==> src/rtl/alu_cmd_sequencer.sv <==
// Command FIFO plus sequencer driving the serial alu BEGIN/op_code/inbus protocol and returning results in order.
// Optional WAIT_END watchdog is enabled by defining ALU_SEQ_TIMEOUT_EN.
module alu_cmd_sequencer #(
    parameter int FIFO_DEPTH     = 4,
    parameter int DATA_W         = 8,
    parameter int TIMEOUT_CYCLES = 64
) (
    input  logic              clk,
    input  logic              reset,
    input  logic              cmd_valid,
    output logic              cmd_ready,
    input  logic [1:0]        cmd_op,
    input  logic [DATA_W-1:0] cmd_a,
    input  logic [DATA_W-1:0] cmd_b,
    output logic              res_valid,
    input  logic              res_ready,
    output logic [DATA_W-1:0] res_data,
    output logic              res_err,
    output logic              alu_begin,
    output logic [1:0]        alu_op_code,
    output logic [DATA_W-1:0] alu_inbus,
    input  logic [DATA_W-1:0] alu_outbus,
    input  logic              alu_end,
    output logic              busy,
    output logic [2:0]        dbg_state
);

    // Both ports transfer on a cycle where valid & ready are high at the rising edge; a producer
    // holds valid and its payload stable until that edge, and ready never depends on valid.
    localparam int PTR_W = $clog2(FIFO_DEPTH);
    localparam int CNT_W = PTR_W + 1;

    typedef enum logic [2:0] {
        S_IDLE     = 3'd0,
        S_LOAD_A   = 3'd1,
        S_LOAD_B   = 3'd2,
        S_WAIT_END = 3'd3,
        S_RESULT   = 3'd4
    } state_t;

    logic [1:0]        r_fifo_op [FIFO_DEPTH];
    logic [DATA_W-1:0] r_fifo_a  [FIFO_DEPTH];
    logic [DATA_W-1:0] r_fifo_b  [FIFO_DEPTH];
    logic [PTR_W-1:0]  r_wr_ptr;
    logic [PTR_W-1:0]  r_rd_ptr;
    logic [CNT_W-1:0]  r_count;
    logic              w_full;
    logic              w_empty;
    logic              w_push;
    logic              w_pop;

    state_t            r_state;
    state_t            w_next_state;
    logic              r_alu_begin;
    logic [1:0]        r_alu_op_code;
    logic [DATA_W-1:0] r_alu_inbus;
    logic [DATA_W-1:0] r_cmd_b;
    logic              r_load_cnt;
    logic              r_res_valid;
    logic [DATA_W-1:0] r_res_data;
    logic              w_alu_begin_nxt;
    logic [1:0]        w_alu_op_code_nxt;
    logic [DATA_W-1:0] w_alu_inbus_nxt;
    logic [DATA_W-1:0] w_cmd_b_nxt;
    logic              w_load_cnt_nxt;
    logic              w_res_valid_nxt;
    logic [DATA_W-1:0] w_res_data_nxt;

`ifdef ALU_SEQ_TIMEOUT_EN
    localparam int WD_W = $clog2(TIMEOUT_CYCLES + 1);
    logic              r_res_err;
    logic              w_res_err_nxt;
    logic [WD_W-1:0]   r_wd;
    logic [WD_W-1:0]   w_wd_nxt;
    logic              w_timeout;

    assign w_timeout = (r_wd == WD_W'(TIMEOUT_CYCLES - 1));
    assign res_err   = r_res_err;
`else
    logic              w_unused_cfg;

    assign w_unused_cfg = (TIMEOUT_CYCLES > 0);
    assign res_err      = 1'b0;
`endif

    assign w_full    = (r_count == CNT_W'(FIFO_DEPTH));
    assign w_empty   = (r_count == '0);
    assign cmd_ready = ~w_full;
    assign w_push    = cmd_valid & ~w_full;
    assign w_pop     = (r_state == S_IDLE) & ~w_empty;

    always_ff @(posedge clk) begin
        if (w_push) begin
            r_fifo_op[r_wr_ptr] <= cmd_op;
            r_fifo_a[r_wr_ptr]  <= cmd_a;
            r_fifo_b[r_wr_ptr]  <= cmd_b;
        end
    end

    always_ff @(posedge clk) begin
        if (reset) begin
            r_wr_ptr <= '0;
            r_rd_ptr <= '0;
            r_count  <= '0;
        end else begin
            if (w_push) begin
                r_wr_ptr <= r_wr_ptr + PTR_W'(1);
            end
            if (w_pop) begin
                r_rd_ptr <= r_rd_ptr + PTR_W'(1);
            end
            case ({w_push, w_pop})
                2'b10:   r_count <= r_count + CNT_W'(1);
                2'b01:   r_count <= r_count - CNT_W'(1);
                default: r_count <= r_count;
            endcase
        end
    end

    always_ff @(posedge clk) begin
        if (reset) begin
            r_state       <= S_IDLE;
            r_alu_begin   <= 1'b0;
            r_alu_op_code <= '0;
            r_alu_inbus   <= '0;
            r_cmd_b       <= '0;
            r_load_cnt    <= 1'b0;
            r_res_valid   <= 1'b0;
            r_res_data    <= '0;
`ifdef ALU_SEQ_TIMEOUT_EN
            r_res_err     <= 1'b0;
            r_wd          <= '0;
`endif
        end else begin
            r_state       <= w_next_state;
            r_alu_begin   <= w_alu_begin_nxt;
            r_alu_op_code <= w_alu_op_code_nxt;
            r_alu_inbus   <= w_alu_inbus_nxt;
            r_cmd_b       <= w_cmd_b_nxt;
            r_load_cnt    <= w_load_cnt_nxt;
            r_res_valid   <= w_res_valid_nxt;
            r_res_data    <= w_res_data_nxt;
`ifdef ALU_SEQ_TIMEOUT_EN
            r_res_err     <= w_res_err_nxt;
            r_wd          <= w_wd_nxt;
`endif
        end
    end

    always_comb begin
        w_next_state = r_state;
        case (r_state)
            S_IDLE:     if (!w_empty) w_next_state = S_LOAD_A;
            S_LOAD_A:   if (r_load_cnt) w_next_state = S_LOAD_B;
            S_LOAD_B:   w_next_state = S_WAIT_END;
            S_WAIT_END: begin
                if (alu_end) begin
                    w_next_state = S_RESULT;
                end
`ifdef ALU_SEQ_TIMEOUT_EN
                else if (w_timeout) begin
                    w_next_state = S_RESULT;
                end
`endif
            end
            S_RESULT:   if (res_ready) w_next_state = S_IDLE;
            default:    w_next_state = S_IDLE;
        endcase
    end

    // Outputs are registered, so each branch computes the value seen during the next state.
    always_comb begin
        w_alu_begin_nxt   = 1'b0;
        w_alu_op_code_nxt = r_alu_op_code;
        w_alu_inbus_nxt   = r_alu_inbus;
        w_cmd_b_nxt       = r_cmd_b;
        w_load_cnt_nxt    = 1'b0;
        w_res_valid_nxt   = r_res_valid;
        w_res_data_nxt    = r_res_data;
`ifdef ALU_SEQ_TIMEOUT_EN
        w_res_err_nxt     = r_res_err;
        w_wd_nxt          = r_wd;
`endif
        case (r_state)
            S_IDLE: begin
                if (!w_empty) begin
                    w_alu_begin_nxt   = 1'b1;
                    w_alu_op_code_nxt = r_fifo_op[r_rd_ptr];
                    w_alu_inbus_nxt   = r_fifo_a[r_rd_ptr];
                    w_cmd_b_nxt       = r_fifo_b[r_rd_ptr];
                end
            end
            S_LOAD_A: begin
                if (!r_load_cnt) begin
                    w_alu_begin_nxt = 1'b1;
                    w_load_cnt_nxt  = 1'b1;
                end else begin
                    w_alu_inbus_nxt = r_cmd_b;
                end
            end
            S_LOAD_B: begin
`ifdef ALU_SEQ_TIMEOUT_EN
                w_wd_nxt = '0;
`endif
            end
            S_WAIT_END: begin
                if (alu_end) begin
                    w_res_valid_nxt = 1'b1;
                    w_res_data_nxt  = alu_outbus;
`ifdef ALU_SEQ_TIMEOUT_EN
                    w_res_err_nxt   = 1'b0;
                end else if (w_timeout) begin
                    w_res_valid_nxt = 1'b1;
                    w_res_data_nxt  = {DATA_W{1'b1}};
                    w_res_err_nxt   = 1'b1;
                end else begin
                    w_wd_nxt = r_wd + WD_W'(1);
`endif
                end
            end
            S_RESULT: begin
                if (res_ready) begin
                    w_res_valid_nxt = 1'b0;
                end
            end
            default: ;
        endcase
    end

    assign res_valid   = r_res_valid;
    assign res_data    = r_res_data;
    assign alu_begin   = r_alu_begin;
    assign alu_op_code = r_alu_op_code;
    assign alu_inbus   = r_alu_inbus;
    assign busy        = (r_state != S_IDLE) | ~w_empty;
    assign dbg_state   = r_state;

endmodule

==> config.mk <==
export PLATFORM = asap7
export DESIGN_NAME = alu_cmd_sequencer
export DESIGN_NICKNAME = d
export VERILOG_FILES = /design/src/rtl/alu_cmd_sequencer.sv
export SDC_FILE = /design/constraint.sdc
export NUM_CORES = 1
export LEC_CHECK = 0
export BUFFER_PORTS_ARGS = -buffer_cell BUFx2_ASAP7_75t_R
export CAP_MARGIN = 20
export CORE_MARGIN = 1
export CORE_UTILIZATION = 59
export CORNER = TC
export CTS_CLUSTER_DIAMETER = 5
export DETAILED_ROUTE_END_ITERATION = 10
export PLACE_DENSITY_LB_ADDON = 0.2
export SLEW_MARGIN = 20
export SYNTH_ARGS = -nofsm -noshare
export SYNTH_HDL_FRONTEND = slang
export SYNTH_SLANG_ARGS = --single-unit
==> constraint.sdc <==
# times in ps, capacitances in fF
create_clock -name clk -period 313 [get_ports clk]
set_input_delay 62.6 -clock clk [delete_from_list [all_inputs] [get_ports clk]]
set_output_delay 62.6 -clock clk [all_outputs]
set_load 0.5 [all_outputs]
## After elaboration in Yosys (flattened, before gate mapping)

Memories as Yosys holds them, arrays and structs flattened. A register that Yosys moved wholly into a read port is not among the register bits.
Index checks and enable logic that the tools add are counted.

| storage, ports and cells | value |
|---|---|
| register bits after elaboration | 29 |
| memory bits (writable) | 72 |
| input port bits | 31 |
| output and inout bits | 26 |
| memories kept | 3 |

Memories:

| memory | words | bits a word | read ports | clocked after memory_dff | write ports | RTL line | source |
|---|---|---|---|---|---|---|---|
| r_fifo_a | 4 | 8 | 1 | 1 | 1 | 42 | `logic [DATA_W-1:0] r_fifo_a [FIFO_DEPTH];` |
| r_fifo_b | 4 | 8 | 1 | 1 | 1 | 43 | `logic [DATA_W-1:0] r_fifo_b [FIFO_DEPTH];` |
| r_fifo_op | 4 | 2 | 1 | 1 | 1 | 41 | `logic [1:0] r_fifo_op [FIFO_DEPTH];` |

| operators by class | value |
|---|---|
| add/sub/neg operators | 4 |
| eq/ne operators | 11 |
| multiplexer cells | 19 |
| bitwise gates (word level) | 6 |
| reductions and logical operators | 12 |

Operators with widths:

| operator | count |
|---|---|
| two-way mux 8 bit | 2 |
| one-hot mux 8 bit (2 select lines) | 1 |
| one-hot mux 3 bit (5 select lines) | 1 |
| two-way mux 3 bit | 4 |
| != test 2 bit, second input constant | 4 |
| == test 3 x 2 -> 1 bit, second input constant | 2 |
| == test 3 bit, second input constant | 2 |
| zero test 3 bit | 2 |
| two-way mux 1 bit | 6 |
| one-hot mux 3 bit (2 select lines) | 1 |
| AND reduction 3 bit | 2 |
| nonzero test 2 bit | 3 |
| adder 2 x 1 -> 2 bit, second input constant | 2 |
| two-way mux 2 bit | 2 |
| one-hot mux 1 bit (2 select lines) | 2 |
| AND reduction 2 bit | 2 |
| AND reduction 4 bit | 1 |
| adder 3 x 1 -> 3 bit, second input constant | 1 |
| == test 3 x 1 -> 1 bit, second input constant | 1 |
| inverter 1 bit | 3 |
| nonzero test 3 bit | 1 |
| subtractor 3 x 1 -> 3 bit, second input constant | 1 |
| bitwise AND 1 bit | 2 |
| == test 2 x 1 -> 1 bit, second input constant | 1 |
| 3 further kinds | 3 |

## Depth between registers and ports, before layout

Gate-level depths: netlist of the first run.

| depth | value |
|---|---|
| depth in word-level cells | 5 |
| mapped depth | 8 |

## Least setup slack after synthesis of the first run

No wires, ideal clock.

| timing | value |
|---|---|
| path kind | flip-flop to flip-flop |
| start point | register r_count[1] |
| end point | register r_alu_inbus[5], in the netlist alu_inbus[5] |
| arrival | 231.3 ps |
| setup slack | 61.2 ps |
| cell stages (with the launch flop) | 7 |
| clock period less this slack | 251.8 ps |
| cell sequence | DFFHQNx1 > AND3x4 > AO221x1 > BUFx6f > BUFx6f > AOI211x1 > AO32x1 |

| between the ends | value |
|---|---|
| cells in the longest elaborated chain, start to end | 3 |

RTL lines:

| item | RTL line | source |
|---|---|---|
| from (decl) | 46 | `logic [CNT_W-1:0] r_count;` |
| from (signal assigned) | 113 | `2'b10: r_count <= r_count + CNT_W'(1);` |
| from (signal assigned) | 114 | `2'b01: r_count <= r_count - CNT_W'(1);` |
| from (signal assigned) | 115 | `default: r_count <= r_count;` |
| zero test 3 bit | 87 | `assign w_empty = (r_count == '0);` |
| != test 2 bit (no line) | n/a |  |
| AND reduction 3 bit (no line) | n/a |  |
| to (signal assigned) | 138 | `r_alu_inbus <= w_alu_inbus_nxt;` |
| to (decl) | 56 | `logic [DATA_W-1:0] r_alu_inbus;` |

No other way between the ends.
A chain may end at the register's enable or synchronous reset.

## Worst setup path after layout of the first run

| timing | value |
|---|---|
| start point | register r_count[0] |
| end point | output port busy |

| between the ends | value |
|---|---|
| cells in the longest elaborated chain, start to end | 3 |

RTL lines:

| item | RTL line | source |
|---|---|---|
| zero test 3 bit | 87 |  |
| inverter 1 bit (no line) | n/a |  |
| OR 1 bit | 235 | `assign busy = (r_state != S_IDLE) \| ~w_empty;` |
| to (decl) | 24 | `output logic busy,` |

No other way between the ends.

==> run metrics, run 1 <==
status finished, final reports clean; Synth top area share 0.436; largest net degree at the start of global routing 37; # IOs between 50 and 60; Clock Sinks 113; Yosys cell types 34; period utilisation layout 0.978; PortBufs 55; CP top delay family flip-flops; register area share after synthesis 0.436; n_diodes 0; min Tclk post-route 306 ps; GPL Wtd Cong 0.536; Iter 0 DRT Violations 78; Cell Count, Final, Fillers Out around 700; setup slack, reg-to-reg about 32 ps; DR vias about 5000; Worst Path Arrival between 200 and 250 ps; Clock Tree Buf Depth 2; share of cells above drive strength 1 0.381; Nets 653; hold_ws about 5.6 ps; die area around 180 um2; Main synth FF type DFFHQNx1; pwr dens about 23000 nW/um2; Worst-Skew Late Latency 83 ps; top cells by area, synth DFFHQNx1 (44%), NOR2x1 (7.4%), OA211x2 (6.5%); Synth warnings 1; post-synthesis cell count ~570; WL per Instance approximately 1.8 um; Peak VDD IR about 16 mV; first-pass GRT wire length 2100 um; Hold Crit Class primary input to flop; DRC 0; ys async rst share 0; Fill cells 660; Slew Limit Fails 0; Cell Chain, Critical Path AND3x4 -> NAND2x1 -> BUFx2; Final Skew roughly 5.6 ps; Lkg Pwr ~74 nW; Core Footprint around 120 um2; most frequent cells in the layout DFFHQNx1 (109), INVx1 (67), NOR2x1 (64), BUFx2 (61), AO21x1 (54); commonest non-fill, non-tap cell in the layout DFFHQNx1; HPWL after DPL 856 um; Die Y 13.3 um; Hold Vio Cnt, Final 0; Max stage delay on crit path ~80 ps; number of global-route vias before repair 4493; Site Rows 41; routed wire length 1280 um; Slew HR 0.570; fmax approximately 3300 MHz; Inst Count DP around 680; FF/Latch Area 33.0 um2; Starting Density 0.605; Pwr Total ~1.9 mW; Max-cap violations 0; total grt overflow 0; Clock Root Buffer BUFx4; Area Overhead vs Synth 11.6%; Initial DRT Pass Iterations 3; # setup viols final 0; Synth area leader DFFHQNx1; TritonCTS Buffers 17; PnR worst setup slack slightly below 7 ps; actual slew at the worst max-slew pin roughly 140 ps; Startpoint Class flop; CP max FO 7; CP required around 250 ps; Mapped Area around 76 um2; CTS tree built; average cell area after synthesis between 0.1 and 0.15 um2; Placement Setup Slack approximately 32 ps; H-tree levels 4; CTS clk-pin slew, worst paths around 14 ps; remaining antenna violation count 0; die width ~13 um; Yosys reg bits roughly 110; Worst setup EP type output port; fin util 0.675; DR vias/cell 6.83; gr usage total 0.0915; Crit-path slowest cell DFFHQNx1; hold_buf cts 0; syn_nets slightly below 600; Crit Path Class flop to output port; worst path bufs/invs 1; multi-input combinational cell area 34.6 um2
[per-layer routing]
metal	wire length, um	up-vias	track usage
M7	0	-	0
M6	0	0	0
M5	45	0	0.0373
M4	99	51	0.0302
M3	602	234	0.171
M2	535	2619	0.213
M1	-	1982	-
[worst register-to-register path, stage delays in order (launching register included)]
cell and delay, ps:
DFFHQNx1 78, NAND2x2 28, OA21x2 37, AND3x4 32, BUFx3 41, AND2x2 34
AO21x1 15
[stage by stage]
step / setup TNS, ps / area [um2]
after detailed placement: 0 / 78.5
after global routing: -0.843 / 84.3
after floorplan: 0 / 75.5
final: 0 / 84.3
after global placement: 0 / 78.5
after CTS: 0 / 83.5
[timing repair]
| item | 4_1_cts | 5_1_grt |
|---|---|---|
| resized for setup | 3 | 1 |
| setup buffers | 0 | 9 |
| setup endpoints to repair | 1 | 1 |
| pin swaps | 0 | 0 |
[path summary, 6_finish.rpt]
path / start / endpoint / cells past startpoint
worst min register to register: res_valid / res_valid / 1
worst min-delay path: cmd_a[5] / r_fifo_a[0][5] / 2
worst max-delay path: r_count[0] / busy / 3
worst max register to register: r_count[0] / r_fifo_b[1][3] / 6
[flip-flops by register name, summed over array words and instances (netlist names), named ones only]
name         cells
r_cmd_b          8
r_count          3
dbg_state        3
alu_begin        1
r_wr_ptr         2
r_rd_ptr         2
res_data         8
res_valid        1
r_load_cnt       1
alu_inbus        8
alu_op_code      2
r_fifo_op        8
r_fifo_b        32
r_fifo_a        32
[area by class of cell]
cell class,instances,area share
tie cells,1,0.000519
repair buffers,78,0.0735
flip-flops and latches,113,0.392
multi-input cells,342,0.411
well taps,82,0.0284
inverters,69,0.0362
clock buffers,27,0.0566
clock inverters,3,0.00259
[cell families (layout without fill, tap and decap cells)]
group,count (synthesis),count (layout),synth area share
buf+inv,109,177,0.105
compound gates,168,168,0.241
other cells,1,1,0.000579
flops,113,113,0.436
simple gates,169,169,0.207
xor+xnor,5,5,0.0106
[report_power, final]
| group | switching, mW | internal (mW) | leakage (nW) |
|---|---|---|---|
| clock | 0.169 | 0.309 | 7.14 |
| combinational | 0.302 | 0.364 | 40.8 |
| sequential | 0.103 | 0.690 | 25.8 |
[cells in the mapped netlist, types with 2 or more instances]
cell type	count
AO21x1	54
BUFx2	13
BUFx4f	2
INVx1	67
NOR2x2	2
AND3x4	3
NOR2x1	64
AO32x1	8
BUFx12f	6
AND2x2	28
AND3x1	10
INVx2	2
OA211x2	42
OR3x1	10
OA21x2	9
NAND2x1	44
DFFHQNx1	113
AOI21x1	5
BUFx6f	8
AO21x2	34
OAI21x1	2
XNOR2x2	5
OR2x2	2
BUFx3	11
AOI211x1	12
No activity file was read; power rests on OpenSTA's default activity.
==> run 2, diff against run 1 <==
--- a/config.mk
+++ b/config.mk
@@ -7,6 +7,7 @@
 export LEC_CHECK = 0
 export BUFFER_PORTS_ARGS = -buffer_cell BUFx2_ASAP7_75t_R
 export CAP_MARGIN = 20
+export CORE_ASPECT_RATIO = 0.5
 export CORE_MARGIN = 1
 export CORE_UTILIZATION = 59
 export CORNER = TC
==> run metrics, run 2 (synthesis gave the netlist of run 1 again) <==
largest net degree at the start of global routing 33 (-11%); actual slew at the worst max-slew pin 110 ps (-27.5 ps); Die Y 10.0 um (-25%); Pwr Total 2.05 mW (+5.7%); Placement Setup Slack 34.7 ps (+2.47 ps); Worst Path Arrival 242 ps (-2 ps); Core Footprint 125 um2 (-0.16%); CTS clk-pin slew, worst paths 14 ps (about the same); Lkg Pwr 76.0 nW (+3.0%); Startpoint Class flop; most frequent cells in the layout DFFHQNx1 (109), INVx1 (67), NOR2x1 (64), BUFx2 (56), AO21x1 (54); CTS tree built; hold path depth 2 (unchanged); Clock Root Buffer BUFx4; WL per Instance 1.89 um (+5.7%); CP max FO 7 (unchanged); RSZ-0062 raised after global routing no; H-tree levels 4 (unchanged); hold path startpoint cmd_a[2]; Site Rows 29 (-29%); first-pass GRT wire length 2100 um (+0.33%); cell count of the worst reg-to-reg path 6 (unchanged); die width 18.0 um (+35%); Regs by FF count r_fifo_a (32), r_fifo_b (32); Setup crit start r_count[0]; # setup viols final 0 (unchanged); DR vias 4891 (+0.10%); Peak VDD IR 8.33 mV (-49%); Starting Density 0.606 (+0.000989); Nets 656 (+0.46%); GPL Wtd Cong 0.554 (+3.3%); DRC 0 (unchanged); remaining antenna violation count 0 (unchanged); total grt overflow 0 (unchanged); R2R Path End r_fifo_b[1][5]; Final Skew 5.56 ps (+0.00226 ps); min Tclk post-route 304 ps (-1.90 ps); Initial DRT Pass Iterations 3 (unchanged); DR vias/cell 7.03 (+2.8%); routed wire length 1320 um (+2.9%); setup slack, reg-to-reg 28 ps (-4 ps); Max-cap violations 0 (unchanged); Worst R2R Start r_count[0]; n_diodes 0 (unchanged); Slew Limit Fails 0 (unchanged); gr usage total 0.0920 (+0.000479); Hold Crit Class primary input to flop; CP required 250 ps (about the same); pwr dens 24100 nW/um2 (+4.9%); final setup TNS 0 ps (unchanged); Area Overhead vs Synth 12.5%; PortBufs 55 (unchanged); commonest non-fill, non-tap cell in the layout DFFHQNx1; fmax 3290 MHz (+0.62%); Hold Path Sink r_fifo_a[2][2]; Iter 0 DRT Violations 115 (+47%); Hold Vio Cnt, Final 0 (unchanged); PnR worst setup slack 8.64 ps (+1.90 ps); hold_buf cts 0 (unchanged); Slew HR 0.656 (+0.0859); # IOs 57 (unchanged); Worst setup EP type output port; share of cells above drive strength 1 0.386 (+0.00485); Clock Sinks 113 (unchanged); Fill cells 628 (-4.8%); TritonCTS Buffers 17 (unchanged); die area 180 um2 (+1.6%); period utilisation layout 0.972 (-0.00608); Clock Tree Buf Depth 2 (unchanged); status finished, final reports clean; number of global-route vias before repair 4493 (unchanged); HPWL after DPL 894 um (+4.5%); Worst-Skew Late Latency 83 ps (about the same); Crit Path Class flop to output port
[run 2: power by group]
part           switching (mW)  total [mW]  internal (mW)
clock network           0.186       0.579          0.394
logic                   0.304       0.673          0.369
registers               0.105       0.795          0.689
total                   0.595        2.05           1.45
[run 2: stage by stage]
stage | area, um2 | hold slack (ps) | util | cells
after global routing | 85.0 | 2.75 | 0.681 | 696
after CTS | 84.3 | 4.94 | 0.676 | 688
after global placement | 78.0 | 58.8 | 0.626 | 656
after detailed placement | 78.0 | 59.3 | 0.626 | 656
final | 85.0 | 5.83 | 0.681 | 696
after floorplan | 75.5 | 56.5 | - | 565
[run 2: cell type report]
class | count | area [um2] | area share
clock buffers | 29 | 5.95 | 0.0700
clock inverters | 3 | 0.219 | 0.00257
inverters | 69 | 3.05 | 0.0359
repair buffers | 81 | 6.40 | 0.0753
multi-input cells | 342 | 34.6 | 0.407
flip-flops and latches | 113 | 33.0 | 0.388
well taps | 58 | 1.69 | 0.0199
tie cells | 1 | 0.0437 | 0.000515
[run 2: repair_timing]
item	CTS	global route
gates resized for setup	3	1
endpoints found under the hold margin	0	0
setup buffers	0	8
cloned	0	0
setup endpoints to repair	1	1
[run 2: worst max-delay path by stage]
stage,endpoint,slack [ps],cells past startpoint
floorplan,alu_inbus[5],61,6
global placement,r_fifo_b[1][5],39,6
detailed placement,r_fifo_b[1][6],35,6
CTS,busy,2,3
global route,busy,2,3
finish,busy,9,3
[run 2: layer usage]
layer | track usage | part of all wire | wire length, um | vias up
M4 | 0.0318 | 0.093 | 122 | 41
M7 | 0 | 0 | 0 | -
M5 | 0.0267 | 0.025 | 33 | 0
M1 | - | - | - | 1990
M2 | 0.223 | 0.44 | 575 | 2614
M6 | 0 | 0 | 0 | 0
M3 | 0.168 | 0.45 | 587 | 246
[run 2: worst max-delay path, stage by stage, from the launching register on]
cell	delay [ps]
DFFHQNx1	80
AND3x4	45
NAND2x1	14
BUFx2	21
==> run 3, diff against run 2 <==
--- a/config.mk
+++ b/config.mk
@@ -13,7 +13,7 @@
 export CORNER = TC
 export CTS_CLUSTER_DIAMETER = 5
 export DETAILED_ROUTE_END_ITERATION = 10
-export PLACE_DENSITY_LB_ADDON = 0.2
+export PLACE_DENSITY = 0.87
 export SLEW_MARGIN = 20
 export SYNTH_ARGS = -nofsm -noshare
 export SYNTH_HDL_FRONTEND = slang
==> run metrics, run 3 (synthesis gave the netlist of run 1 again) <==
Max stage delay on crit path 74 ps (-6 ps); largest net degree at the start of global routing 37 (+12%); Hold Vio Cnt, Final 0 (unchanged); actual slew at the worst max-slew pin 151 ps (+41.3 ps); CP max FO 7 (unchanged); Cell Count, Final, Fillers Out 693 (-0.43%); PnR worst setup slack 9.69 ps (+1.04 ps); Placement Setup Slack 33.3 ps (-1.35 ps); die area 180 um2 (unchanged); Clock Root Buffer BUFx4; Regs by FF count r_fifo_a (32), r_fifo_b (32); GPL Wtd Cong 0.565 (+2.1%); # IOs 57 (unchanged); first-pass GRT wire length 2110 um (+0.52%); Max-cap violations 0 (unchanged); Slew HR 0.527 (-0.129); Core Footprint 125 um2 (unchanged); # setup viols final 0 (unchanged); Crit-path slowest cell DFFHQNx1; Clock Tree Buf Depth 2 (unchanged); Hold Crit Class primary input to flop; Slew Limit Fails 0 (unchanged); number of global-route vias before repair 4637 (+3.2%); M2 usage 0.204 (-0.0196); status finished, final reports clean; DR vias 5006 (+2.4%); Finished Cell Area 84.0 um2 (-1.2%); most frequent cells in the layout DFFHQNx1 (108), INVx1 (67), NOR2x1 (64), BUFx2 (57), AO21x1 (54); Area Overhead vs Synth 11.2%; commonest non-fill, non-tap cell in the layout DFFHQNx1; CTS tree built; Final Skew 4.58 ps (-0.982 ps); CP required 250 ps (about the same); gr usage total 0.0904 (-0.00159); die width 18.0 um (unchanged); RSZ-0062 raised after global routing no; Worst setup EP type output port; Inst Count DP 654 (-0.30%); TritonCTS Buffers 17 (unchanged); Starting Density 0.606 (unchanged); share of cells above drive strength 1 0.384 (-0.00133); Worst Path Arrival 241 ps (about the same); final setup TNS 0 ps (unchanged); WL per Instance 1.90 um (+0.51%); post-placement cell area 77.9 um2 (-0.15%); hold_buf cts 0 (unchanged); fmax 3300 MHz (+0.34%); remaining antenna violation count 0 (unchanged); Startpoint Class flop; DRC 0 (unchanged); Nets 655 (-0.15%); Initial DRT Pass Iterations 3 (unchanged); routed wire length 1320 um (about the same); Top Usage Layer GRT M2; CTS clk-pin slew, worst paths 14 ps (about the same); H-tree levels 4 (unchanged); Clock Sinks 113 (unchanged); Peak VDD IR 7.09 mV (-15%); HPWL after DPL 855 um (-4.4%); Site Rows 29 (unchanged); M4 Track Usage GR 0.0336 (+0.00174); Crit Path Class flop to output port; Die Y 10.0 um (unchanged); n_diodes 0 (unchanged); total grt overflow 0 (unchanged); DR vias/cell 7.22 (+2.8%); fin util 0.673 (-0.00795); Worst-Skew Late Latency 82 ps (about the same); hold_ws 7.39 ps (+1.56 ps); period utilisation layout 0.969 (-0.00334); Lkg Pwr 74.4 nW (-2.0%); M3 global-route usage 0.175 (+0.00763); PortBufs 55 (unchanged); Cell Chain, Critical Path AND3x4 -> NAND2x1 -> BUFx2; min Tclk post-route 303 ps (-1.04 ps); Iter 0 DRT Violations 123 (+7.0%); pwr dens 23400 nW/um2 (-3.0%); Pwr Total 1.96 mW (-4.1%)
-- run 3: cell types whose count changed in the layout (fill, tap and decap cells not counted) --
cell / delta
BUFx24: -3
BUFx10: +2
BUFx3: -2
INVx3: -2
BUFx2: +1
BUFx6f: +1
DFFHQNx1: -1
DFFHQNx2: +1
-- run 3: final cells by class --
type	count	area (um2)
well taps	58	1.69
multi-input cells	342	34.6
clock buffers	29	5.12
tie cells	1	0.0437
inverters	69	3.05
repair buffers	80	6.37
clock inverters	1	0.0729
flip-flops and latches	113	33.0
fillers	576	40.8
-- run 3: timing repair --
action	CTS	global route
endpoints found under the hold margin	0	0
setup buffers	0	9
resized for setup	3	2
pin swaps	0	0
endpoints found under the setup margin	1	1
-- run 3: worst max-delay path, delay by kind of cell, from the launching register on --
kind,cells,cell delay [ps]
flip-flops,1,74
AND/OR/NAND/NOR,2,63
buffers and inverters,1,20
-- run 3: metal layers --
layer / part of all wire / vias to the layer above / wire length [um]
M7: 0 / - / 0
M3: 0.47 / 286 / 617
M5: 0.031 / 0 / 41
M6: 0 / 0 / 0
M2: 0.40 / 2682 / 524
M4: 0.10 / 52 / 135
M1: - / 1986 / -
-- run 3: report_power, final --
part / internal [mW] / leakage (nW) / switching (mW)
clock: 0.325 / 7.46 / 0.171
combinational: 0.363 / 41.1 / 0.304
sequential: 0.690 / 25.9 / 0.108
-- run 3: path summary, 6_finish.rpt --
check                                       to  cells past startpoint       start  slack (ps)
worst max-delay path                      busy                      3  r_count[2]          10
worst min-delay path            r_fifo_a[3][3]                      2    cmd_a[3]           7
worst max register to register  r_fifo_a[3][1]                      6  r_count[0]          26
worst min register to register       res_valid                      1   res_valid          59
